[config.mk]
export PLATFORM = ihp-sg13g2
export DESIGN_NAME = div_unit
export DESIGN_NICKNAME = d
export VERILOG_FILES = /design/src/rtl/div_unit.sv
export SDC_FILE = /design/constraint.sdc
export NUM_CORES = 1
export LEC_CHECK = 0
export ABC_AREA = 1
export BUFFER_PORTS_ARGS = -buffer_cell sg13g2_buf_2
export CAP_MARGIN = 5
export CORE_MARGIN = 20
export CORE_UTILIZATION = 55
export DETAILED_ROUTE_END_ITERATION = 10
export GPL_TIMING_DRIVEN = 0
export PLACE_DENSITY = 0.83
export SLEW_MARGIN = 40
export SYNTH_ARGS = -nofsm -noshare
export SYNTH_HDL_FRONTEND = slang
export SYNTH_SLANG_ARGS = --single-unit
[constraint.sdc]
create_clock -name clk -period 2.9 [get_ports clk]
set_input_delay 0.435 -clock clk [delete_from_list [all_inputs] [get_ports clk]]
set_output_delay 0.435 -clock clk [all_outputs]
set_load 0.03 [all_outputs]
[src/rtl/div_unit.sv]
// Iterative radix-2 divider for RV32M DIV/DIVU/REM/REMU; stalls EX while busy.
// Optional macro DIV_EARLY_OUT_EN: divide-by-zero and signed overflow finish in one cycle.
module div_unit #(
  parameter int unsigned WIDTH = 32
) (
  input  logic             clk,
  input  logic             rst,
  input  logic             start,
  input  logic             is_rem,
  input  logic [1:0]       signed_unsigned,
  input  logic             kill,
  input  logic [WIDTH-1:0] dividend,
  input  logic [WIDTH-1:0] divisor,
  output logic [WIDTH-1:0] result,
  output logic             done,
  output logic             busy,
  output logic             stall
);

  localparam int unsigned CW = $clog2(WIDTH);
  localparam logic [WIDTH-1:0] MIN_NEG = {1'b1, {(WIDTH-1){1'b0}}};

  typedef enum logic [1:0] {S_IDLE, S_RUN, S_SIGN, S_DONE} state_e;

  state_e           state_q;
  logic [CW-1:0]    cnt_q;
  logic [WIDTH-1:0] rem_q, quo_q, dsr_q, result_q;
  logic             is_rem_q, q_neg_q, r_neg_q, div0_q, ovf_q;

  logic             dvd_neg, dsr_neg, div0, ovf, early;
  logic [WIDTH-1:0] dvd_abs, dsr_abs, quo_fix, rem_fix, early_res;
  logic [WIDTH:0]   rem_sh, diff;
  logic [WIDTH-1:0] rem_d, quo_d;
  logic             unused_mode;

  assign unused_mode = signed_unsigned[1];

  // Operand magnitudes and special-case detection at acceptance
  assign dvd_neg = ~signed_unsigned[0] & dividend[WIDTH-1];
  assign dsr_neg = ~signed_unsigned[0] & divisor[WIDTH-1];
  assign dvd_abs = dvd_neg ? -dividend : dividend;
  assign dsr_abs = dsr_neg ? -divisor : divisor;
  assign div0    = (divisor == '0);
  assign ovf     = ~signed_unsigned[0] & (dividend == MIN_NEG) & (divisor == '1);
  assign early_res = div0 ? (is_rem ? dividend : '1) : (is_rem ? '0 : MIN_NEG);

`ifdef DIV_EARLY_OUT_EN
  assign early = div0 | ovf;
`else
  assign early = 1'b0;
`endif

  // One restoring step: the (WIDTH+1)-bit difference's MSB is the borrow
  assign rem_sh = {rem_q, quo_q[WIDTH-1]};
  assign diff   = rem_sh - {1'b0, dsr_q};
  assign rem_d  = diff[WIDTH] ? rem_sh[WIDTH-1:0] : diff[WIDTH-1:0];
  assign quo_d  = {quo_q[WIDTH-2:0], ~diff[WIDTH]};

  // Divide-by-zero remainder falls out naturally: |dividend| re-signed by r_neg
  assign quo_fix = ovf_q ? MIN_NEG : (div0_q ? '1 : (q_neg_q ? -quo_q : quo_q));
  assign rem_fix = ovf_q ? '0 : (r_neg_q ? -rem_q : rem_q);

  always_ff @(posedge clk or posedge rst) begin
    if (rst) begin
      state_q  <= S_IDLE;
      cnt_q    <= '0;
      rem_q    <= '0;
      quo_q    <= '0;
      dsr_q    <= '0;
      result_q <= '0;
      is_rem_q <= 1'b0;
      q_neg_q  <= 1'b0;
      r_neg_q  <= 1'b0;
      div0_q   <= 1'b0;
      ovf_q    <= 1'b0;
    end else if (kill) begin
      state_q <= S_IDLE;
    end else begin
      case (state_q)
        S_IDLE: begin
          if (start) begin
            is_rem_q <= is_rem;
            q_neg_q  <= dvd_neg ^ dsr_neg;
            r_neg_q  <= dvd_neg;
            div0_q   <= div0;
            ovf_q    <= ovf;
            quo_q    <= dvd_abs;
            dsr_q    <= dsr_abs;
            rem_q    <= '0;
            cnt_q    <= '0;
            if (early) begin
              result_q <= early_res;
              state_q  <= S_DONE;
            end else begin
              state_q  <= S_RUN;
            end
          end
        end
        S_RUN: begin
          rem_q <= rem_d;
          quo_q <= quo_d;
          cnt_q <= cnt_q + CW'(1);
          if (cnt_q == CW'(WIDTH - 1)) state_q <= S_SIGN;
        end
        S_SIGN: begin
          result_q <= is_rem_q ? rem_fix : quo_fix;
          state_q  <= S_DONE;
        end
        S_DONE:  state_q <= S_IDLE;
        default: state_q <= S_IDLE;
      endcase
    end
  end

  assign result = result_q;
  assign done   = (state_q == S_DONE);
  assign busy   = (state_q == S_RUN) | (state_q == S_SIGN);
  assign stall  = ~rst & ((start & (state_q == S_IDLE) & ~kill) | busy);

endmodule

==> results by group, run 1 <==
Layout
  • Reg area: 0.006869 mm^2
  • Fill count: 1,488
  • Area of the multi-input gates: 0.01062 mm^2
  • Nets@finish: 2,019
  • Share of layout cells above drive strength 1: 0.2043
  • Most frequent cells in the layout: buf_1 (293), nand2_1 (226), o21ai_1 (176), nand3_1 (172), inv_1 (154)
  • Antenna cells: 0
  • Util after Layout: 0.7281
  • Most common cell after layout, fill and taps aside: buf_1
  • Area grow syn2layout: 29.49%

Global routing
  • First-pass GRT wire length: 72,000 um
  • Number of global-route vias before repair: 10,810
  • Initial antenna violation count: 0
  • GRT Util Overall: 0.1213
  • Pin count of the biggest net entering global routing: 17
  • Total gr overflow: 0

Detailed routing
  • Routed wl Metal3: 21,890 um
  • Routed len/inst: 26.95 um
  • Routed WL: 52,780 um
  • Vias per std cell: 6.554
  • Initial DRC count: 1,098
  • Routed Antenna Nets: 0
  • DR pass1 iterations: 7
  • Metal4 routed WL: 7030 um
  • Total number of vias: 12,830
  • Metal2 WL: 23,680 um
  • Drc violations: 0

Yosys
  • Cells after Synth: 1,541
  • Synth warnings: 1
  • Synth unique cells: 31
  • Mux cell area share after synthesis: 0.0009649
  • Seq cells post-synth: 140
  • Cell taking the most area after synthesis: dfrbpq_1
  • Synth top area share: 0.3647
  • Synthesized area: 0.01880 mm^2
  • Sequential cell area fraction in the yosys report: 0.3647
  • Post-synthesis compound-gate area fraction: 0.1680
  • Post-Syn Nets: 1,612
  • Top cells by area, synth: dfrbpq_1 (36%), nand2_1 (11%), o21ai_1 (8.5%)
  • Main combinational cell family by area after synthesis: simple AND/OR/NAND/NOR gates
  • Mean Syn Cell Area: 12.20 um^2
  • Xor/xnor cell area share of the yosys netlist: 0.04709
  • Simple-gate area share of the yosys netlist: 0.3261

Worst setup path
  • Crit path required time: 3.15 ns
  • Crit path max-delay cell type: dfrbpq_2
  • WP data arrival: 3.74 ns
  • Reg2reg end: result[31]
  • R2R depth: 41
  • FF-to-FF setup slack: -0.60 ns
  • Crit Path Max Fanout: 7
  • Crit Path Category: flop to flop
  • CP max stage delay: 0.19 ns
  • Nature of the critical path startpoint: flop
  • Worst path most repeated cell: nor2_2
  • R2r startpoint: rem_q[1]
  • Worst Setup End Kind: flop

Timing
  • Slew of the pin with the lowest slew margin: 0.3619 ns
  • Fin crit period: 3.496 ns
  • Final hold violations: 0
  • RSZ-0062 raised after global routing: yes
  • Post-route worst setup slack: -0.5960 ns
  • FMAX: 286.0 MHz
  • Pins over their fanout limit: 1
  • Clock Skews: 0.007725 ns
  • Worst relative slew slack: 0.8557
  • Slew Limit Fails: 0
  • Period Utilization, post-route: 1.206
  • Hold_ws: 0.2139 ns
  • Final setup violation count: 54

Pwr
  • Maximum VDD drop: 0.009988 V
  • Int Power: 5.545 mW
  • Static leakage: 766.5 nW
  • Sw frac: 0.2825
  • Combinational power share: 0.244
  • Power per cell area: 317.4 mW/mm^2
  • Clock network fraction of design power: 0.309
  • Sw Pwr: 2.184 mW
  • Flop pwr share: 0.447

Clock tree
  • Reg clk slew, reported paths: 0.03 ns
  • H-tree depth: 5
  • Clock root cell: buf_8
  • Longest Clk Path Bufs: 3
  • CTS buffer count: 49
  • Clock Latency Late Sink: 0.38 ns
  • CTS tree: done
  • CTS sink count: 140

Run status
  • Outcome: complete, but fails checks
  • Failing checks: max-fanout violations, negative setup slack

Die
  • Tap cells: 0
  • Core area: 0.03344 mm^2
  • Starting Density: 0.5623
  • Row count: 48
  • DIE HEIGHT: 224.9 um
  • Die area: 0.05058 mm^2
  • Num ports: 106
  • Die X: 224.9 um

Placed design
  • DP HPWL: 36,800 um
  • Pre-CTS setup slack: -0.7051 ns
  • Placer congestion estimate: 0.5340
  • Port Buf Inserts: 104

Hold path
  • Hold EP: state_q[1]
  • Hold depth: 2
  • Hold Path Class: input pin to flop
  • HP Start: kill

Job
  • Max-cap violations: 0
-- routing by layer --
metal   vias up   GRT usage  part of all wire
Metal1     5993           -                 -
Metal2     5825      0.3006              0.45
Metal3      991      0.1857              0.41
Metal4       23     0.01286              0.13
Metal5        -  0.00006806            0.0033
-- Yosys cell counts, drive strengths merged --
| library cell | instances |
|---|---|
| nor2b | 13 |
| xnor2 | 43 |
| inv | 182 |
| nand3b | 21 |
| nand2b | 38 |
| nand3 | 172 |
| nand4 | 29 |
| nand2 | 298 |
| or2 | 1 |
| nor2 | 145 |
| xor2 | 18 |
| a22oi | 15 |
| a21o | 4 |
| nor4 | 2 |
| mux2 | 1 |
| nor3 | 10 |
| o21ai | 176 |
| buf | 87 |
| dfrbpq | 140 |
| and2 | 1 |
| a221oi | 1 |
| a21oi | 144 |
-- flip-flops by register name, summed over array words and instances (netlist names) --
register	flops
div0_q	1
quo_q	32
dsr_q	32
ovf_q	1
is_rem_q	1
r_neg_q	1
cnt_q	5
result	32
q_neg_q	1
rem_q	32
state_q	2
-- cell type report --
class                   instances  area share
clock buffers                  49     0.06177
multi-input cells            1132      0.4361
clock inverters                12    0.002683
plain buffers                  85     0.03405
repair buffers                358      0.1371
flip-flops and latches        140      0.2821
inverters                     182     0.04620
-- repair_timing --
item	CTS	global route
endpoints found under the setup margin	50	59
pin swaps	10	74
hold endpoints to repair	0	0
cloned	0	0
setup buffers	5	160
hold buffers	0	0
resized for setup	55	135
-- power groups by stage --
stage               sequential, mW  clock [mW]  combinational [mW]
floorplan                     3.60           0               0.956
global placement              3.46           0                1.60
detailed placement            3.46           0                1.71
CTS                           3.45        2.38                1.73
global route                  3.49        2.48                2.04
finish                        3.46        2.39                1.89
-- stage by stage --
stage               instance area (um^2)  setup TNS, ns  std cells  power (mW)
CTS                                22400         -8.404       1801       7.556
finish                             24350         -19.79       1958       7.729
floorplan                          18910        -0.2607       1541       4.558
detailed placement                 20510         -24.76       1735       5.168
global route                       24350         -32.12       1958       8.016
global placement                   19860         -15.43       1645       5.054
-- logic make-up (layout without fill, tap and decap cells) --
group,after synthesis,after routing
and+or+nand+nor,730,730
AOI/OAI and AO/OA,340,340
buffers and inverters,269,686
DFF,140,140
xor gates and xnor gates,61,61
muxes,1,1
-- worst max-delay path: cells and delay by family, from the launching register on --
kind / cells / cell delay (ns)
flip-flops: 1 / 0.19
AND/OR/NAND/NOR: 24 / 2.16
AO/OA/AOI/OAI: 6 / 0.46
buffers and inverters: 11 / 0.56
-- how the worst max path moves through the flow --
stage / from / slack [ns] / cells after the start / end
2_1_floorplan: dividend[1] / -0.11 / 46 / quo_q[30]
3_3_place_gp: dividend[0] / -0.59 / 45 / ovf_q
3_5_place_dp: dividend[0] / -0.71 / 45 / ovf_q
4_1_cts: quo_q[1] / -0.45 / 35 / result[31]
5_1_grt: rem_q[0] / -0.83 / 41 / result[31]
6_report: rem_q[1] / -0.60 / 41 / result[31]
Power figures use the tool's default switching activity.
==> run 2, diff against run 1 <==
--- a/config.mk
+++ b/config.mk
@@ -6,10 +6,11 @@
 export NUM_CORES = 1
 export LEC_CHECK = 0
 export ABC_AREA = 1
-export BUFFER_PORTS_ARGS = -buffer_cell sg13g2_buf_2
-export CAP_MARGIN = 5
+export BUFFER_PORTS_ARGS = -buffer_cell sg13g2_buf_4
+export CELL_PAD_IN_SITES_DETAIL_PLACEMENT = 0
+export CELL_PAD_IN_SITES_GLOBAL_PLACEMENT = 1
 export CORE_MARGIN = 20
-export CORE_UTILIZATION = 55
+export CORE_UTILIZATION = 42
 export DETAILED_ROUTE_END_ITERATION = 10
 export GPL_TIMING_DRIVEN = 0
 export PLACE_DENSITY = 0.83
==> run 2 against run 1 <==
The flow still finishes with violations (max-fanout violations, negative setup slack). Final cell count up 10%. Design area up 8.3%. Sequential share of layout area down 2.2 points. Largest cell class unchanged. Critical path depth up 1. Non-clock buffer count up 199. Largest power group unchanged. Sequential cell count unchanged. Combinational power up 12%. Count of clock-buffer cells in the layout unchanged. Die area up 25%. Via count up 0.72%. Worst setup slack better by 0.023 ns.
==> results by group, run 2 (synthesized netlist as in run 1, its figures left out) <==
Run status
  • Outcome: complete, but fails checks
  • Failing checks: max-fanout violations, negative setup slack

Detailed routing
  • DR pass1 iterations: 5
  • Total number of vias: 12,920
  • Routed Antenna Nets: 0
  • Drc violations: 0
  • Routed WL: 55,520 um
  • Initial DRC count: 875
  • Routed len/inst: 25.74 um
  • Vias per std cell: 5.992

Clock tree
  • Clock Latency Late Sink: 0.37 ns
  • H-tree depth: 5
  • CTS sink count: 140
  • CTS buffer count: 49
  • CTS tree: done
  • Reg clk slew, reported paths: 0.03 ns
  • Clock root cell: buf_8
  • Longest Clk Path Bufs: 3

Layout
  • Util after Layout: 0.6008
  • Antenna cells: 0
  • Nets@finish: 2,218
  • Area grow syn2layout: 40.28%
  • Most common cell after layout, fill and taps aside: buf_1
  • Non-filler cells, final: 2,157
  • Share of layout cells above drive strength 1: 0.1952
  • Most frequent cells in the layout: buf_1 (486), nand2_1 (225), o21ai_1 (176), nand3_1 (172), inv_1 (149)

Die
  • Core area: 0.04391 mm^2
  • Starting Density: 0.4283
  • Num ports: 106
  • Die X: 251.6 um
  • Die area: 0.06330 mm^2
  • Tap cells: 0
  • Row count: 55
  • DIE HEIGHT: 251.6 um

Timing
  • Slew of the pin with the lowest slew margin: 0.3562 ns
  • Pins over their fanout limit: 1
  • FMAX: 287.9 MHz
  • Period Utilization, post-route: 1.198
  • Worst relative slew slack: 0.8580
  • Final hold violations: 0
  • Final setup violation count: 49
  • Slew Limit Fails: 0
  • Setup Total Neg Slack: -18.37 ns
  • Post-route worst setup slack: -0.5732 ns
  • Fin crit period: 3.473 ns
  • Clock Skews: 0.007693 ns
  • RSZ-0062 raised after global routing: yes

Global routing
  • Total gr overflow: 0
  • GRT Util Overall: 0.1149
  • Number of global-route vias before repair: 12,470
  • Initial antenna violation count: 0
  • First-pass GRT wire length: 83,560 um
  • Pin count of the biggest net entering global routing: 17

Worst setup path
  • Crit path required time: 3.14 ns
  • Reg2reg end: result[31]
  • Crit Path Category: flop to flop
  • Worst Setup End Kind: flop
  • Crit path max-delay cell type: dfrbpq_1
  • Cell count along the critical path: 42
  • Nature of the critical path startpoint: flop
  • WP data arrival: 3.71 ns
  • R2R depth: 42
  • CP max stage delay: 0.18 ns
  • WP buf/inv: 12
  • Crit path max-delay family: simple AND/OR/NAND/NOR gates
  • Worst path most repeated cell: nor2_2
  • R2r startpoint: rem_q[0]
  • FF-to-FF setup slack: -0.57 ns
  • Crit Path Max Fanout: 4

Pwr
  • Int Power: 5.737 mW
  • Power per cell area: 301.8 mW/mm^2
  • Sw frac: 0.2791
  • Flop pwr share: 0.434
  • Total chip power: 7.960 mW
  • Static leakage: 1272 nW
  • Combinational power share: 0.266
  • Sw Pwr: 2.222 mW
  • Maximum VDD drop: 0.009073 V
  • Clock network fraction of design power: 0.299

Hold path
  • Hold depth: 2
  • Hold Path Class: input pin to flop
  • HP Start: kill
  • Hold EP: state_q[1]

Placed design
  • Placer congestion estimate: 0.5137
  • Placed insts: 1,734
  • DP HPWL: 38,010 um
  • Port Buf Inserts: 104

Job
  • Max-cap violations: 0
run 2: changes by cell type in the layout (fill, tap and decap cells not counted), moves of 2 or more:
| cell | before | now |
|---|---|---|
| dfrbpq_2 | 6 | 8 |
| buf_4 | 5 | 104 |
| inv_1 | 154 | 149 |
| buf_1 | 293 | 486 |
| inv_2 | 33 | 37 |
| nor2_2 | 49 | 53 |
| a21oi_2 | 12 | 16 |
| inv_8 | 5 | 3 |
| buf_2 | 118 | 25 |
| nor2_1 | 96 | 92 |
| inv_4 | 2 | 5 |
| dfrbpq_1 | 134 | 132 |
| a21oi_1 | 132 | 128 |
run 2: how the worst max path moves through the flow:
stage,slack [ns],start,endpoint
floorplan,-0.11,dividend[1],quo_q[30]
global placement,-0.60,dividend[0],ovf_q
detailed placement,-0.66,quo_q[31],rem_q[24]
CTS,-0.34,rem_q[0],result[31]
global route,-0.76,rem_q[0],rem_q[18]
finish,-0.57,rem_q[0],result[31]
run 2: timing repair:
action / CTS / global route
pin swaps: 38 / 98
setup buffers: 351 / 122
hold buffers: 0 / 0
endpoints found under the setup margin: 46 / 61
resized for setup: 87 / 124
run 2: power groups by stage:
stage	Combinational (mW)	Clock, mW	Sequential [mW]
detailed placement	1.82	0	3.47
global route	2.32	2.49	3.50
CTS	2.00	2.39	3.45
floorplan	0.956	0	3.60
global placement	1.74	0	3.47
finish	2.12	2.38	3.46
run 2: layout make-up:
cell class	count	area [um^2]
Buffer	79	758.4
Fill cell	2430	17530
Timing Repair Buffer	563	5403
Sequential cell	140	6873
Inverter	182	1123
Clock buffer	49	1504
Multi-Input combinational cell	1132	10650
Clock inverter	12	65.32
run 2: metrics by stage:
stage          worst slack, ns  area, um^2  hold WS, ns
3_3_place_gp           -0.6033       20420       0.2707
5_1_grt                -0.7650       26380       0.1832
3_5_place_dp           -0.6578       21070       0.2809
2_1_floorplan          -0.1135       18910       0.2617
6_report               -0.5732       26380       0.2106
4_1_cts                -0.3419       25560       0.1791
run 2: layer usage:
layer   global-route usage  vias to the layer above  wire (um)
Metal1                   -                     6405          -
Metal2              0.2833                     5784      26170
Metal3              0.1761                      720      23870
Metal4             0.01283                       15       5341
Metal5                   0                        -        138
==> run 3, diff against run 2 <==
--- a/config.mk
+++ b/config.mk
@@ -14,6 +14,7 @@
 export DETAILED_ROUTE_END_ITERATION = 10
 export GPL_TIMING_DRIVEN = 0
 export PLACE_DENSITY = 0.83
+export SETUP_SLACK_MARGIN = 0.02
 export SLEW_MARGIN = 40
 export SYNTH_ARGS = -nofsm -noshare
 export SYNTH_HDL_FRONTEND = slang
==> run 3 against run 2 <==
The flow still finishes with violations (max-fanout violations, negative setup slack). Highest routed layer unchanged. Die area stayed put. Clock skew is 0.00090 ns lower. Count of clock-buffer cells in the layout stayed put. Via count is 3.5% higher.
==> results by group, run 3 (synthesized netlist as in run 1, its figures left out) <==
Die
  • DIE HEIGHT: 251.6 um
  • Tap cells: 0
  • Num ports: 106
  • Die X: 251.6 um
  • Starting Density: 0.4283
  • Die area: 0.06330 mm^2
  • Row count: 55
  • Core area: 0.04391 mm^2

Worst setup path
  • CP max stage delay: 0.17 ns
  • Crit path max-delay cell type: dfrbpq_1
  • Worst Setup End Kind: flop
  • Crit path max-delay family: buffers and inverters
  • WP buf/inv: 28
  • FF-to-FF setup slack: -0.71 ns
  • Cell count along the critical path: 42
  • R2r startpoint: rem_q[3]
  • Crit Path Max Fanout: 5
  • Worst path most repeated cell: buf_1
  • R2R depth: 42
  • Reg2reg end: result[14]
  • Crit Path Category: flop to flop
  • Crit path required time: 3.14 ns
  • WP data arrival: 3.85 ns
  • Nature of the critical path startpoint: flop

Global routing
  • Number of global-route vias before repair: 12,570
  • Pin count of the biggest net entering global routing: 17
  • Initial antenna violation count: 0
  • GRT Util Overall: 0.1161
  • First-pass GRT wire length: 84,180 um
  • Total gr overflow: 0

Detailed routing
  • Routed WL: 58,800 um
  • Vias per std cell: 6.060
  • Routed len/inst: 26.64 um
  • Metal4 routed WL: 6567 um
  • Routed Antenna Nets: 0
  • Initial DRC count: 1,025
  • Drc violations: 0
  • Routed wl Metal3: 24,720 um
  • DR pass1 iterations: 5
  • Total number of vias: 13,380
  • Metal2 WL: 27,440 um

Clock tree
  • H-tree depth: 5
  • Reg clk slew, reported paths: 0.03 ns
  • CTS buffer count: 49
  • Clock root cell: buf_8
  • Clock Latency Late Sink: 0.37 ns
  • CTS tree: done
  • CTS sink count: 140
  • Longest Clk Path Bufs: 3

Placed design
  • Port Buf Inserts: 104
  • Placer congestion estimate: 0.5145
  • DP HPWL: 38,140 um

Timing
  • Slew Limit Fails: 0
  • Slew of the pin with the lowest slew margin: 0.3666 ns
  • RSZ-0062 raised after global routing: yes
  • Post-route worst setup slack: -0.7096 ns
  • FMAX: 277.0 MHz
  • Worst relative slew slack: 0.8538
  • Hold_ws: 0.2080 ns
  • Pins over their fanout limit: 1
  • Final setup violation count: 53
  • Period Utilization, post-route: 1.245
  • Final hold violations: 0
  • Clock Skews: 0.006792 ns
  • Fin crit period: 3.610 ns

Layout
  • Most common cell after layout, fill and taps aside: buf_1
  • Nets@finish: 2,268
  • Most frequent cells in the layout: buf_1 (525), nand2_1 (211), o21ai_1 (176), nand3_1 (172), inv_1 (153)
  • Util after Layout: 0.6113
  • Share of layout cells above drive strength 1: 0.1998
  • Antenna cells: 0
  • Area grow syn2layout: 42.74%

Pwr
  • Total chip power: 8.101 mW
  • Power per cell area: 301.8 mW/mm^2
  • Maximum VDD drop: 0.01624 V
  • Static leakage: 1259 nW

Hold path
  • HP Start: kill
  • Hold Path Class: input pin to flop
  • Hold depth: 2
  • Hold EP: state_q[1]

Run status
  • Outcome: complete, but fails checks
  • Failing checks: max-fanout violations, negative setup slack

Job
  • Max-cap violations: 0
run 3: changes by cell type in the layout (fill, tap and decap cells not counted), moves of 3 or more:
cell     change
buf_1       +39
nand2_1     -14
nand2_2     +14
a21oi_1      -6
a21oi_2      +6
buf_2        +6
buf_4        +4
inv_1        +4
nor2_1       +3
nor2_2       -3
run 3: how the worst max path moves through the flow:
stage | to | startpoint
after floorplan | quo_q[30] | dividend[1]
after global placement | ovf_q | dividend[0]
after detailed placement | ovf_q | dividend[0]
after CTS | result[30] | rem_q[0]
after global routing | result[14] | rem_q[3]
final | result[14] | rem_q[3]
run 3: worst reg2reg max path, delay by kind of cell, from the launching register on:
family / cells / stage delay (ns)
buf+inv: 28 / 2.09
simple gates: 12 / 1.09
flops: 1 / 0.17
compound gates: 2 / 0.13
run 3: cell type report:
cell class / instances / area, um^2
clock inverters: 12 / 65.32
clock buffers: 49 / 1504
plain buffers: 81 / 782.0
flip-flops and latches: 140 / 6869
repair buffers: 611 / 5799
fillers: 2363 / 17070
inverters: 182 / 1109
multi-input cells: 1132 / 10710
run 3: power by group:
group	internal, mW	switching, mW
Combinational	0.896	1.33
Sequential	3.23	0.232
Clock	1.65	0.763
Total	5.77	2.32
run 3: timing repair:
action	in CTS	in global routing
gates cloned	0	0
hold endpoints to repair	0	0
pin swaps	50	101
setup buffers	386	172
endpoints found under the setup margin	47	62
gates resized for setup	111	116
hold buffers	0	0
run 3: per-layer routing:
layer / vias up / GRT usage / share of wire
Metal1: 6495 / - / -
Metal2: 6031 / 0.2830 / 0.47
Metal3: 839 / 0.1777 / 0.42
Metal4: 10 / 0.01623 / 0.11
Metal5: - / 0 / 0.0011
run 3: metrics by stage:
stage	cell area (um^2)	instances	setup slack, ns	setup TNS [ns]
final	26840	2207	-0.7096	-21.80
after global routing	26840	2207	-0.9181	-37.44
after CTS	25930	2157	-0.3160	-7.204
after detailed placement	21070	1734	-0.6811	-25.61
after global placement	20430	1645	-0.6067	-18.93
after floorplan	18920	1541	-0.1135	-0.2607
